`config.mk`:
```
export PLATFORM = asap7
export DESIGN_NAME = seq_arith_unit
export DESIGN_NICKNAME = d
export VERILOG_FILES = /design/src/rtl/seq_arith_unit.sv
export SDC_FILE = /design/constraint.sdc
export NUM_CORES = 1
export LEC_CHECK = 0
export BUFFER_PORTS_ARGS = -buffer_cell BUFx2_ASAP7_75t_R
export CAP_MARGIN = 30
export CORE_MARGIN = 1
export CORE_UTILIZATION = 45
export CORNER = TC
export CTS_CLUSTER_DIAMETER = 25
export CTS_CLUSTER_SIZE = 8
export DETAILED_ROUTE_END_ITERATION = 6
export PLACE_DENSITY = 0.63
export SLEW_MARGIN = 15
export SYNTH_ARGS = -nofsm -noshare
export SYNTH_HDL_FRONTEND = slang
export SYNTH_SLANG_ARGS = --single-unit
```
`constraint.sdc`:
```
# times in ps, capacitances in fF
create_clock -name clk -period 673 [get_ports clk]
set_input_delay 134.6 -clock clk [delete_from_list [all_inputs] [get_ports clk]]
set_output_delay 134.6 -clock clk [all_outputs]
set_load 0.5 [all_outputs]
```
`src/rtl/seq_arith_unit.sv`:
```
`default_nettype none
// ============================================================================
// Module   : seq_arith_unit
// Purpose  : Multi-cycle unsigned add/sub/mul/div with start/done handshake.
// Revision : 1.0 - initial release
// ============================================================================
module seq_arith_unit #(
    parameter int WIDTH = 4
) (
    input  logic                 clk,
    input  logic                 reset,
    input  logic                 start,
    input  logic [1:0]           operation,
    input  logic [WIDTH-1:0]     x,
    input  logic [WIDTH-1:0]     y,
    output logic [2*WIDTH-1:0]   result,
    output logic [WIDTH-1:0]     remainder,
    output logic                 carry,
    output logic                 div_by_zero,
    output logic                 busy,
    output logic                 done
);

    localparam int             CW       = $clog2(WIDTH);
    localparam logic [CW-1:0]  c_LAST   = CW'(WIDTH - 1);
    localparam logic [1:0]     c_OP_ADD = 2'b00;
    localparam logic [1:0]     c_OP_SUB = 2'b01;
    localparam logic [1:0]     c_OP_MUL = 2'b10;

    typedef enum logic [1:0] {
        S_IDLE = 2'd0,
        S_EXEC = 2'd1,
        S_DONE = 2'd2
    } state_t;

    state_t                 r_state;
    state_t                 w_next_state;

    logic [1:0]             r_op;
    logic [WIDTH-1:0]       r_a;
    logic [WIDTH-1:0]       r_b;
    logic [CW-1:0]          r_count;

    logic [2*WIDTH-1:0]     r_acc;
    logic [2*WIDTH-1:0]     r_mcand;
    logic [WIDTH-1:0]       r_mplier;
    logic [WIDTH-1:0]       r_rem;
    logic [WIDTH-1:0]       r_quot;

    logic                   w_last;
    logic [WIDTH:0]         w_sum;
    logic [WIDTH-1:0]       w_diff;
    logic [2*WIDTH-1:0]     w_acc_next;
    logic [WIDTH:0]         w_shift;
    logic                   w_ge;
    logic [WIDTH-1:0]       w_rem_next;
    logic [WIDTH-1:0]       w_quot_next;

    assign w_sum      = {1'b0, r_a} + {1'b0, r_b};
    assign w_diff     = r_a - r_b;
    assign w_acc_next = r_mplier[0] ? (r_acc + r_mcand) : r_acc;

    // Restoring step: bring down the next dividend bit, subtract only if it fits.
    assign w_shift     = {r_rem, r_quot[WIDTH-1]};
    assign w_ge        = (w_shift >= {1'b0, r_b});
    assign w_rem_next  = w_ge ? WIDTH'(w_shift - {1'b0, r_b}) : w_shift[WIDTH-1:0];
    assign w_quot_next = {r_quot[WIDTH-2:0], w_ge};

    always_comb begin
        w_last = 1'b0;
        case (r_op)
            c_OP_ADD, c_OP_SUB: w_last = 1'b1;
            c_OP_MUL:           w_last = (r_count == c_LAST);
            default:            w_last = (r_b == '0) || (r_count == c_LAST);
        endcase
    end

    always_ff @(posedge clk) begin
        if (reset) begin
            r_state <= S_IDLE;
        end else begin
            r_state <= w_next_state;
        end
    end

    always_comb begin
        w_next_state = r_state;
        case (r_state)
            S_IDLE:  if (start) w_next_state = S_EXEC;
            S_EXEC:  if (w_last) w_next_state = S_DONE;
            S_DONE:  w_next_state = S_IDLE;
            default: w_next_state = S_IDLE;
        endcase
    end

    assign busy = (r_state == S_EXEC);
    assign done = (r_state == S_DONE);

    always_ff @(posedge clk) begin
        if (reset) begin
            r_op        <= '0;
            r_a         <= '0;
            r_b         <= '0;
            r_count     <= '0;
            r_acc       <= '0;
            r_mcand     <= '0;
            r_mplier    <= '0;
            r_rem       <= '0;
            r_quot      <= '0;
            result      <= '0;
            remainder   <= '0;
            carry       <= 1'b0;
            div_by_zero <= 1'b0;
        end else begin
            case (r_state)
                S_IDLE: begin
                    if (start) begin
                        r_op        <= operation;
                        r_a         <= x;
                        r_b         <= y;
                        r_count     <= '0;
                        r_acc       <= '0;
                        r_mcand     <= {{WIDTH{1'b0}}, x};
                        r_mplier    <= y;
                        r_rem       <= '0;
                        r_quot      <= x;
                        remainder   <= '0;
                        carry       <= 1'b0;
                        div_by_zero <= 1'b0;
                    end
                end
                S_EXEC: begin
                    // Both datapaths step every cycle; only the selected one is published.
                    r_count  <= r_count + CW'(1);
                    r_acc    <= w_acc_next;
                    r_mcand  <= r_mcand << 1;
                    r_mplier <= r_mplier >> 1;
                    r_rem    <= w_rem_next;
                    r_quot   <= w_quot_next;
                    if (w_last) begin
                        case (r_op)
                            c_OP_ADD: begin
                                result <= {{(WIDTH-1){1'b0}}, w_sum};
                                carry  <= w_sum[WIDTH];
                            end
                            c_OP_SUB: begin
                                result <= {{WIDTH{1'b0}}, w_diff};
                                carry  <= (r_a < r_b);
                            end
                            c_OP_MUL: begin
                                result <= w_acc_next;
                            end
                            default: begin
                                if (r_b == '0) begin
                                    result      <= {{WIDTH{1'b0}}, {WIDTH{1'b1}}};
                                    remainder   <= r_a;
                                    div_by_zero <= 1'b1;
                                end else begin
                                    result    <= {{WIDTH{1'b0}}, w_quot_next};
                                    remainder <= w_rem_next;
                                end
                            end
                        endcase
                    end
                end
                default: ;
            endcase
        end
    end

endmodule
`default_nettype wire
```
==> results of run 1 <==
## power by group
| group | switching [W] | internal, W |
|---|---|---|
| combinational | 0.0000316 | 0.0000319 |
| sequential | 0.00000911 | 0.000105 |
| clock | 0.0000322 | 0.0000224 |
## metal layers
layer | vias to the layer above | track usage, % | part of all wire (%)
M7 | - | 0 | 0
M5 | 0 | 1.63 | 1.7
M1 | 1454 | - | -
M2 | 2035 | 20.1 | 42
M4 | 16 | 1.77 | 8.9
M3 | 214 | 15.3 | 48
M6 | 0 | 0 | 0
## cells in the final DEF, fill, tap and decap left out, drive strengths merged, types with 7 or more instances in the layout
cell type and n:
OR3 14, DFFHQN 56, AND3 11, AO32 12, OAI22 8, NOR2 11
INV 53, NAND2 25, XOR2 7, AO221 7, OR2 7, OA21 22
AND2 19, AOI21 7, OA211 27, BUF 36, XNOR2 15, AOI211 12
AO21 29, MAJ 7
## worst min-delay path by stage
stage | endpoint
after CTS | r_mcand[7]$_SDFFE_PP0P_
final | r_mcand[7]$_SDFFE_PP0P_
after global placement | r_mcand[7]$_SDFFE_PP0P_
after detailed placement | r_mcand[7]$_SDFFE_PP0P_
after global routing | r_mcand[7]$_SDFFE_PP0P_
after floorplan | r_mcand[7]$_SDFFE_PP0P_
## final cells by class
cell class	count	area [um2]
clock buffer	7	0.787
clock inverter	1	0.321
timing repair buffer	29	2.13
fill	574	57.1
sequential	56	16.3
multi-input combinational	273	31.3
inverter	53	2.35
tap	78	2.27
## kinds of logic after synthesis
family	count (synthesis)	share of synthesized area, %
AO/OA/AOI/OAI	137	31.6
AND/OR/NAND/NOR	102	18.1
buffers and inverters	80	8.46
flip-flops	56	31.4
XOR/XNOR	22	6.78
adder cells (fa/ha/maj)	12	3.72
## metrics by stage
| stage | cells | setup WS [ps] | utilization (%) | cell area (um2) | power [W] |
|---|---|---|---|---|---|
| floorplan | 409 | 365 | - | 52.1 | 0.000174 |
| global placement | 489 | 224 | 48.3 | 54.4 | 0.000182 |
| detailed placement | 489 | 220 | 48.3 | 54.4 | 0.000182 |
| CTS | 497 | 159 | 49.3 | 55.5 | 0.000233 |
| global route | 497 | 138 | 49.3 | 55.5 | 0.000240 |
| finish | 497 | 160 | 49.3 | 55.5 | 0.000233 |
## worst register-to-register path: stages (launching register included)
cell and delay [ps]:
DFFHQNx1 105, INVx1 49, NAND2x1 87, NOR2x1 77, AND2x2 49, AO32x1 33, OA21x2 24
==> results by group, run 1 <==
Outcome
  • Status: complete, no violations

Global routing
  • First-pass GRT wire length: 1680 um
  • GRT Total Usage: 7.94%
  • Remaining Overflow, GRT: 0
  • Largest net degree at the start of global routing: 22
  • Vias in the first global route: ~3300

Drt
  • Via density: about 7.5
  • Final wirelength: between 1000 and 1500 um
  • DRC Markers: 0
  • Antenna Violating Nets Remaining: 0
  • M2 wire length: 437 um
  • M4 WL: 93 um
  • Routed vias: 3719
  • WL/cell: 2.11 um
  • Routed wl M3: 498 um
  • First-pass DRT Iterations: 4
  • DRT iter0 DRCs: 116

Cells and area
  • Share of cells above drive strength 1: 35.1%
  • Largest regs: r_acc x8, r_mcand x8, result x8
  • P&R area growth vs syn: 6.64%
  • Antenna diodes: 0
  • Post-layout net count: 436

Clock network
  • Post-cts hold buffer count: 0
  • H-tree depth: 2
  • CTS clk-pin slew, worst paths: between 30 and 40 ps
  • Clk Tree Root Cell: BUFx4
  • Clock latency on the worst-skew pair: 61 ps
  • Max clock buf depth: 2
  • Setup bufs post-CTS: 0
  • Num Clock Sinks: 56
  • Num CTS Buffers: 5
  • PostCTS Resize Cnt: 0
  • CTS tree: done

Setup path
  • Max incr delay on CP: 105 ps
  • Worst path bufs/invs: 3
  • Critical-path cell list: INVx1, NAND2x1, INVx3, BUFx2
  • Setup CP Type: register to primary output
  • WP data arrival: 379 ps
  • Crit path to: busy
  • Reg-to-Reg Start: r_state[0]$_SDFFE_PP0P_
  • Startpoint types: register
  • Worst reg2reg endpoint: result[7]$_SDFFE_PP0P_
  • Slowest CP cell: DFFHQNx1
  • Worst reg2reg setup slack: 251 ps
  • Register-to-Register Path Depth: 6
  • WP depth: 4
  • WP data required: 538 ps
  • Worst-path maximum fanout: 19
  • Critical path's top delay family: buffers and inverters
  • Crit path launch: r_state[0]$_SDFFE_PP0P_
  • CP Capture Type: primary output

Die
  • Chip width: 12.8 um
  • Die Height: between 10 and 15 um
  • Initial Utilization: 46.2%
  • Core ar.: 113 um2
  • Top Ports: 29
  • Die Area: ~160 um2
  • Row count: 39

Logic synthesis
  • Ys flop type: DFFHQNx1
  • Mean Syn Cell Area: 0.127 um2
  • Top post-synthesis cells by area: DFFHQNx1, OA211x2, AO21x1, XNOR2x2, INVx1
  • Yosys top cell area share: a little under a third
  • Asr flop ratio synth: 0%
  • Synthesis warning total: 1
  • Synth cell count leaders: DFFHQNx1, INVx1, AO21x1
  • Yosys reg bits: 56
  • Post-Syn Nets: 427
  • Seq/Total Area, Yosys: 31.4%
  • Cell Area, Synth: ~52 um2
  • Area leader, netlist: DFFHQNx1
  • Most numerous cell in the Yosys netlist: DFFHQNx1
  • Post-Synthesis Cells: 409
  • Synth unique cells: 38

STA
  • Setup-failing EPs final: 0
  • Worst slew pin tran: between 150 and 200 ps
  • Max-Slew Margin vs Limit: 53.0%
  • Final Hold Fails: 0
  • Skew final: 4.48 ps
  • Final min period: 513 ps
  • RSZ-0062 raised after global routing: no
  • Period utilisation layout: between 70% and 80%
  • Max-slew violation count: 0
  • Fin Setup TNS: 0 ps
  • Achievable frequency: 1950 MHz
  • Hold Slack: around 54 ps

Power
  • Pleak: between 40 and 50 nW
  • VDD IR-drop max: 1.67 mV
  • Power density cells: ~4200 mW/mm2

Place
  • IO buf count: 28
  • Placed wire-length estimate: 815 um
  • RePlAce Congestion: about 0.56

Min path
  • Hold depth: 1
  • Hold path startpoint: r_mcand[7]$_SDFFE_PP0P_
  • HP Class: register to register

Flow run
  • MaxCap Viol Count: 0
Note: power is estimated with default switching activity, not from simulation.
==> run 2: changes to the inputs <==
--- a/config.mk
+++ b/config.mk
@@ -13,7 +13,7 @@
 export CTS_CLUSTER_DIAMETER = 25
 export CTS_CLUSTER_SIZE = 8
 export DETAILED_ROUTE_END_ITERATION = 6
-export PLACE_DENSITY = 0.63
+export PLACE_DENSITY = 0.66
 export SLEW_MARGIN = 15
 export SYNTH_ARGS = -nofsm -noshare
 export SYNTH_HDL_FRONTEND = slang
==> constraint.sdc (replaced) <==
# times in ps, capacitances in fF
create_clock -name clk -period 410 [get_ports clk]
set_input_delay 82 -clock clk [delete_from_list [all_inputs] [get_ports clk]]
set_output_delay 82 -clock clk [all_outputs]
set_load 0.5 [all_outputs]
==> run 2 against run 1 <==
Sequential cell count stayed put. Highest routed layer unchanged. Clock skew is 0.28 ps higher. Via count fell by 0.11%. Design area up 0.81%. Die area unchanged. Largest power group unchanged.
==> results by group, run 2 (synthesized netlist as in run 1, its figures left out) <==
Outcome
  • Status: complete, no violations

Cells and area
  • Most frequent cells in the layout: DFFHQNx1, INVx1, AO21x1, BUFx2, OA211x2
  • Filler cell count: just under 600
  • P&R area growth vs syn: 7.51%
  • Largest regs: r_acc x8, r_mcand x8, result x8
  • Multi-input logic area: 31.3 um2
  • Commonest non-fill, non-tap cell in the layout: DFFHQNx1
  • Share of cells above drive strength 1: a little over a third
  • Finished Cell Area: 56.0 um2
  • Post-layout net count: 443
  • Antenna diodes: 0
  • FF/Latch Area: 16.3 um2

Global routing
  • First-pass GRT wire length: 1680 um
  • Vias in the first global route: 3335
  • Grt M2 use: 20.5%
  • GR M3 Demand/Resource: approximately 15%
  • Top Usage Layer GRT: M2
  • GRT Total Usage: 8.03%
  • Remaining Overflow, GRT: 0
  • GRT M4 Usage: 1.92%
  • Largest net degree at the start of global routing: 21

STA
  • Worst slew pin tran: 133 ps
  • Skew final: 4.76 ps
  • RSZ-0062 raised after global routing: no
  • Fin Setup TNS: 0 ps
  • Max-Slew Margin vs Limit: between 50 and 60%
  • Setup-failing EPs final: 0
  • Max-slew violation count: 0
  • Period utilisation layout: 91.2%
  • Final min period: 374 ps
  • Achievable frequency: 2670 MHz
  • Final Hold Fails: 0

Clock network
  • Num Clock Sinks: 56
  • Post-cts hold buffer count: 0
  • Setup bufs post-CTS: 0
  • CTS tree: done
  • CTS clk-pin slew, worst paths: 32 ps
  • Clk Tree Root Cell: BUFx4
  • Clock latency on the worst-skew pair: 61 ps
  • Max clock buf depth: 2
  • Num CTS Buffers: 5
  • H-tree depth: 2
  • PostCTS Resize Cnt: 0

Min path
  • HP Class: input port to register

Drt
  • Via density: between 7 and 8
  • Routed vias: 3715
  • First-pass DRT Iterations: 4
  • DRT iter0 DRCs: 126
  • Final wirelength: 1060 um
  • DRC Markers: 0
  • Antenna Violating Nets Remaining: 0
  • WL/cell: 2.10 um

Die
  • Die Area: about 160 um2
  • Top Ports: 29
  • Row count: 39
  • Initial Utilization: a little under half
  • Chip width: 12.8 um
  • Die Height: 12.8 um
  • Core ar.: 113 um2

Flow run
  • MaxCap Viol Count: 0

Power
  • Pleak: 47.6 nW
  • VDD IR-drop max: about 2.3 mV
  • Power density cells: 6920 mW/mm2

Setup path
  • Setup CP Type: register to primary output
  • WP data required: 328 ps
  • WP data arrival: between 200 and 300 ps
  • CP Capture Type: primary output
  • Worst-path maximum fanout: 13
  • Startpoint types: register

Place
  • RePlAce Congestion: 0.576
  • IO buf count: 28
  • Placed wire-length estimate: 814 um
  • Placed cell areas: approximately 55 um2
-- run 2: through the flow --
step / cells / total power, W / utilization [%] / hold slack [ps] / setup WS [ps]
finish: 504 / 0.000387 / 49.7 / 47.9 / 36.1
floorplan: 409 / 0.000286 / - / 53.3 / 104
global placement: 496 / 0.000301 / 48.9 / 55.0 / 92.8
global route: 504 / 0.000399 / 49.7 / 45.1 / 24.0
detailed placement: 496 / 0.000301 / 48.9 / 55.6 / 89.6
CTS: 504 / 0.000388 / 49.7 / 47.2 / 37.1
-- run 2: final timing paths --
kind                                              start                      end  slack (ps)  cells past startpoint
worst min-delay path                               x[0]  r_mcand[0]$_SDFFE_PP0P_          48                      3
worst max register to register      r_b[1]$_SDFFE_PP0P_   result[3]$_SDFFE_PP0P_          84                      6
worst min register to register  r_mcand[7]$_SDFFE_PP0P_  r_mcand[7]$_SDFFE_PP0P_          55                      1
worst max-delay path            r_state[1]$_SDFFE_PP0P_                     busy          36                      3
-- run 2: cell type report --
class | count | share of cell area, %
clock buffers | 7 | 1.48
clock inverters | 1 | 0.208
inverters | 53 | 4.19
multi-input cells | 273 | 56.0
flip-flops and latches | 56 | 29.2
well taps | 78 | 4.06
repair buffers | 36 | 4.90
-- run 2: metal layers --
layer,routed length [um],up-vias
M1,-,1469
M2,448,2037
M3,498,192
M4,97,17
M5,15,0
M6,0,0
M7,0,-
-- run 2: power by group --
group	switching [W]	internal, W	total [W]
clock	0.0000541	0.0000388	0.0000929
combinational	0.0000543	0.0000541	0.000108
sequential	0.0000130	0.000173	0.000186
-- run 2: critical path, cell delays in order, from the launching register on --
cell      delay (ps)
DFFHQNx1          84
NAND2x1           74
INVx3             39
BUFx2             31
==> run 3: changes to the inputs <==
--- a/config.mk
+++ b/config.mk
@@ -13,6 +13,7 @@
 export CTS_CLUSTER_DIAMETER = 25
 export CTS_CLUSTER_SIZE = 8
 export DETAILED_ROUTE_END_ITERATION = 6
+export MAX_ROUTING_LAYER = M5
 export PLACE_DENSITY = 0.66
 export SLEW_MARGIN = 15
 export SYNTH_ARGS = -nofsm -noshare
==> run 3 against run 2 <==
Die area stayed put. Register-to-register slack hardly changed. Wire length is 1.5% higher. Clock skew is 0.56 ps lower. Clock power is 14% higher. Hold slack better by 0.87 ps. Count of clock-buffer cells in the layout is 1 higher. Sequential share of layout area is 0.098 points lower. Sequential cell count stayed put. First-iteration DRC count is 26% higher.
==> results by group, run 3 (synthesized netlist as in run 1, its figures left out) <==
Outcome
  • Status: complete, no violations

Setup path
  • Crit path to: busy
  • Worst reg2reg setup slack: about 83 ps
  • Crit path launch: r_state[1]$_SDFFE_PP0P_
  • Setup CP Type: register to primary output
  • Worst-path maximum fanout: 13
  • Worst reg2reg endpoint: result[3]$_SDFFE_PP0P_
  • CP Capture Type: primary output
  • WP data arrival: 293 ps
  • Startpoint types: register
  • Register-to-Register Path Depth: 9
  • WP data required: 328 ps
  • Reg-to-Reg Start: r_a[0]$_SDFFE_PP0P_

STA
  • Worst slew pin tran: 130 ps
  • Max-slew violation count: 0
  • Period utilisation layout: roughly nine tenths
  • RSZ-0062 raised after global routing: no
  • Fin Setup TNS: 0 ps
  • Final Hold Fails: 0
  • Max-Slew Margin vs Limit: between 50% and 60%
  • Setup-failing EPs final: 0
  • Final min period: 375 ps
  • Achievable frequency: 2670 MHz
  • Skew final: 4.20 ps
  • Fin worst setup slack: 35.2 ps

Global routing
  • Grt M2 use: 20.3%
  • GRT M4 Usage: 2.16%
  • Vias in the first global route: 3341
  • Top Usage Layer GRT: M2
  • Remaining Overflow, GRT: 0
  • GRT Total Usage: a little over a tenth
  • Largest net degree at the start of global routing: 21
  • First-pass GRT wire length: 1700 um
  • GR M3 Demand/Resource: 15.7%

Min path
  • HP Class: input port to register
  • Hold depth: 2

Die
  • Die Area: 163 um2
  • Initial Utilization: 46.2%
  • Die Height: approximately 13 um
  • Chip width: approximately 13 um
  • Top Ports: 29
  • Row count: 39
  • Core ar.: 113 um2

Drt
  • Antenna Violating Nets Remaining: 0
  • Final wirelength: 1080 um
  • Via density: 7.32
  • WL/cell: 2.13 um
  • Routed vias: 3690
  • DRC Markers: 0
  • First-pass DRT Iterations: 4
  • DRT iter0 DRCs: 159

Clock network
  • Setup bufs post-CTS: 0
  • Post-cts hold buffer count: 0
  • Num CTS Buffers: 5
  • Clk Tree Root Cell: BUFx4
  • Max clock buf depth: 2
  • CTS tree: done
  • Num Clock Sinks: 56
  • CTS clk-pin slew, worst paths: 31 ps
  • H-tree depth: 2
  • Clock latency on the worst-skew pair: 60 ps
  • PostCTS Resize Cnt: 0

Place
  • Placed cell areas: around 55 um2
  • Placed wire-length estimate: 822 um
  • IO buf count: 28
  • Setup Slack @ Placement: 90.8 ps
  • RePlAce Congestion: 0.643
  • Placed cell count: ~500

Power
  • Power density cells: ~7000 mW/mm2
  • P_sw: 0.000120 W
  • Combinational power share: a little over a quarter
  • Clock network fraction of total power: 26.4%
  • Pwr Total: 0.000401 W
  • Sequential power share: 46.5%
  • VDD IR-drop max: around 2.7 mV
  • Switching portion of total power: 30.0%
  • Internal power: around 0.00028 W
  • Pleak: roughly 48 nW

Cells and area
  • P&R area growth vs syn: 7.87%
  • Commonest non-fill, non-tap cell in the layout: DFFHQNx1
  • Non-filler cells, final: roughly 500
  • Antenna diodes: 0
  • Most frequent cells in the layout: DFFHQNx1, INVx1, AO21x1, BUFx2, OA211x2
  • Filler cell count: 601
  • Post-layout net count: 443
  • Finished Cell Area: 56.2 um2
  • Share of cells above drive strength 1: a little over a third
  • Largest regs: r_acc x8, r_mcand x8, result x8

Flow run
  • MaxCap Viol Count: 0
## run 3: power by group through the flow
stage	sequential [W]	clock [W]	combinational, W
after floorplan	0.000187	0	0.0000988
final	0.000186	0.000106	0.000109
after global placement	0.000193	0	0.000108
after global routing	0.000187	0.000111	0.000114
after CTS	0.000186	0.000107	0.000109
after detailed placement	0.000193	0	0.000108
## run 3: critical path, cell delays in order, from the launching register on
cell and delay [ps]:
DFFHQNx1 84, NAND2x1 74, INVx3 41, BUFx2 32
## run 3: stage by stage
| stage | util (%) | hold WS, ps |
|---|---|---|
| global placement | 48.9 | 55.0 |
| CTS | 49.9 | 47.6 |
| global route | 49.9 | 46.1 |
| detailed placement | 48.9 | 55.9 |
| floorplan | - | 53.3 |
| finish | 49.9 | 48.8 |
## run 3: area by class of cell
type	instances	area (um2)	area share (%)
multi-input cells	273	31.3	55.8
repair buffers	36	2.74	4.88
well taps	78	2.27	4.05
inverters	53	2.35	4.18
clock buffers	8	1.14	2.02
flip-flops and latches	56	16.3	29.1
## run 3: routing by layer
metal	up-vias	wire length (um)
M1	1468	-
M2	2020	456
M3	185	511
M4	17	94
M5	0	13
M6	0	0
M7	-	0
## run 3: worst min-delay path by stage
stage                                  startpoint                      end  slack (ps)
after floorplan           r_mcand[7]$_SDFFE_PP0P_  r_mcand[7]$_SDFFE_PP0P_          53
after global placement    r_mcand[7]$_SDFFE_PP0P_  r_mcand[7]$_SDFFE_PP0P_          55
after detailed placement  r_mcand[7]$_SDFFE_PP0P_  r_mcand[7]$_SDFFE_PP0P_          56
after CTS                                    x[0]  r_mcand[0]$_SDFFE_PP0P_          48
after global routing                 operation[1]     r_op[1]$_SDFFE_PP0P_          46
final                                operation[1]     r_op[1]$_SDFFE_PP0P_          49
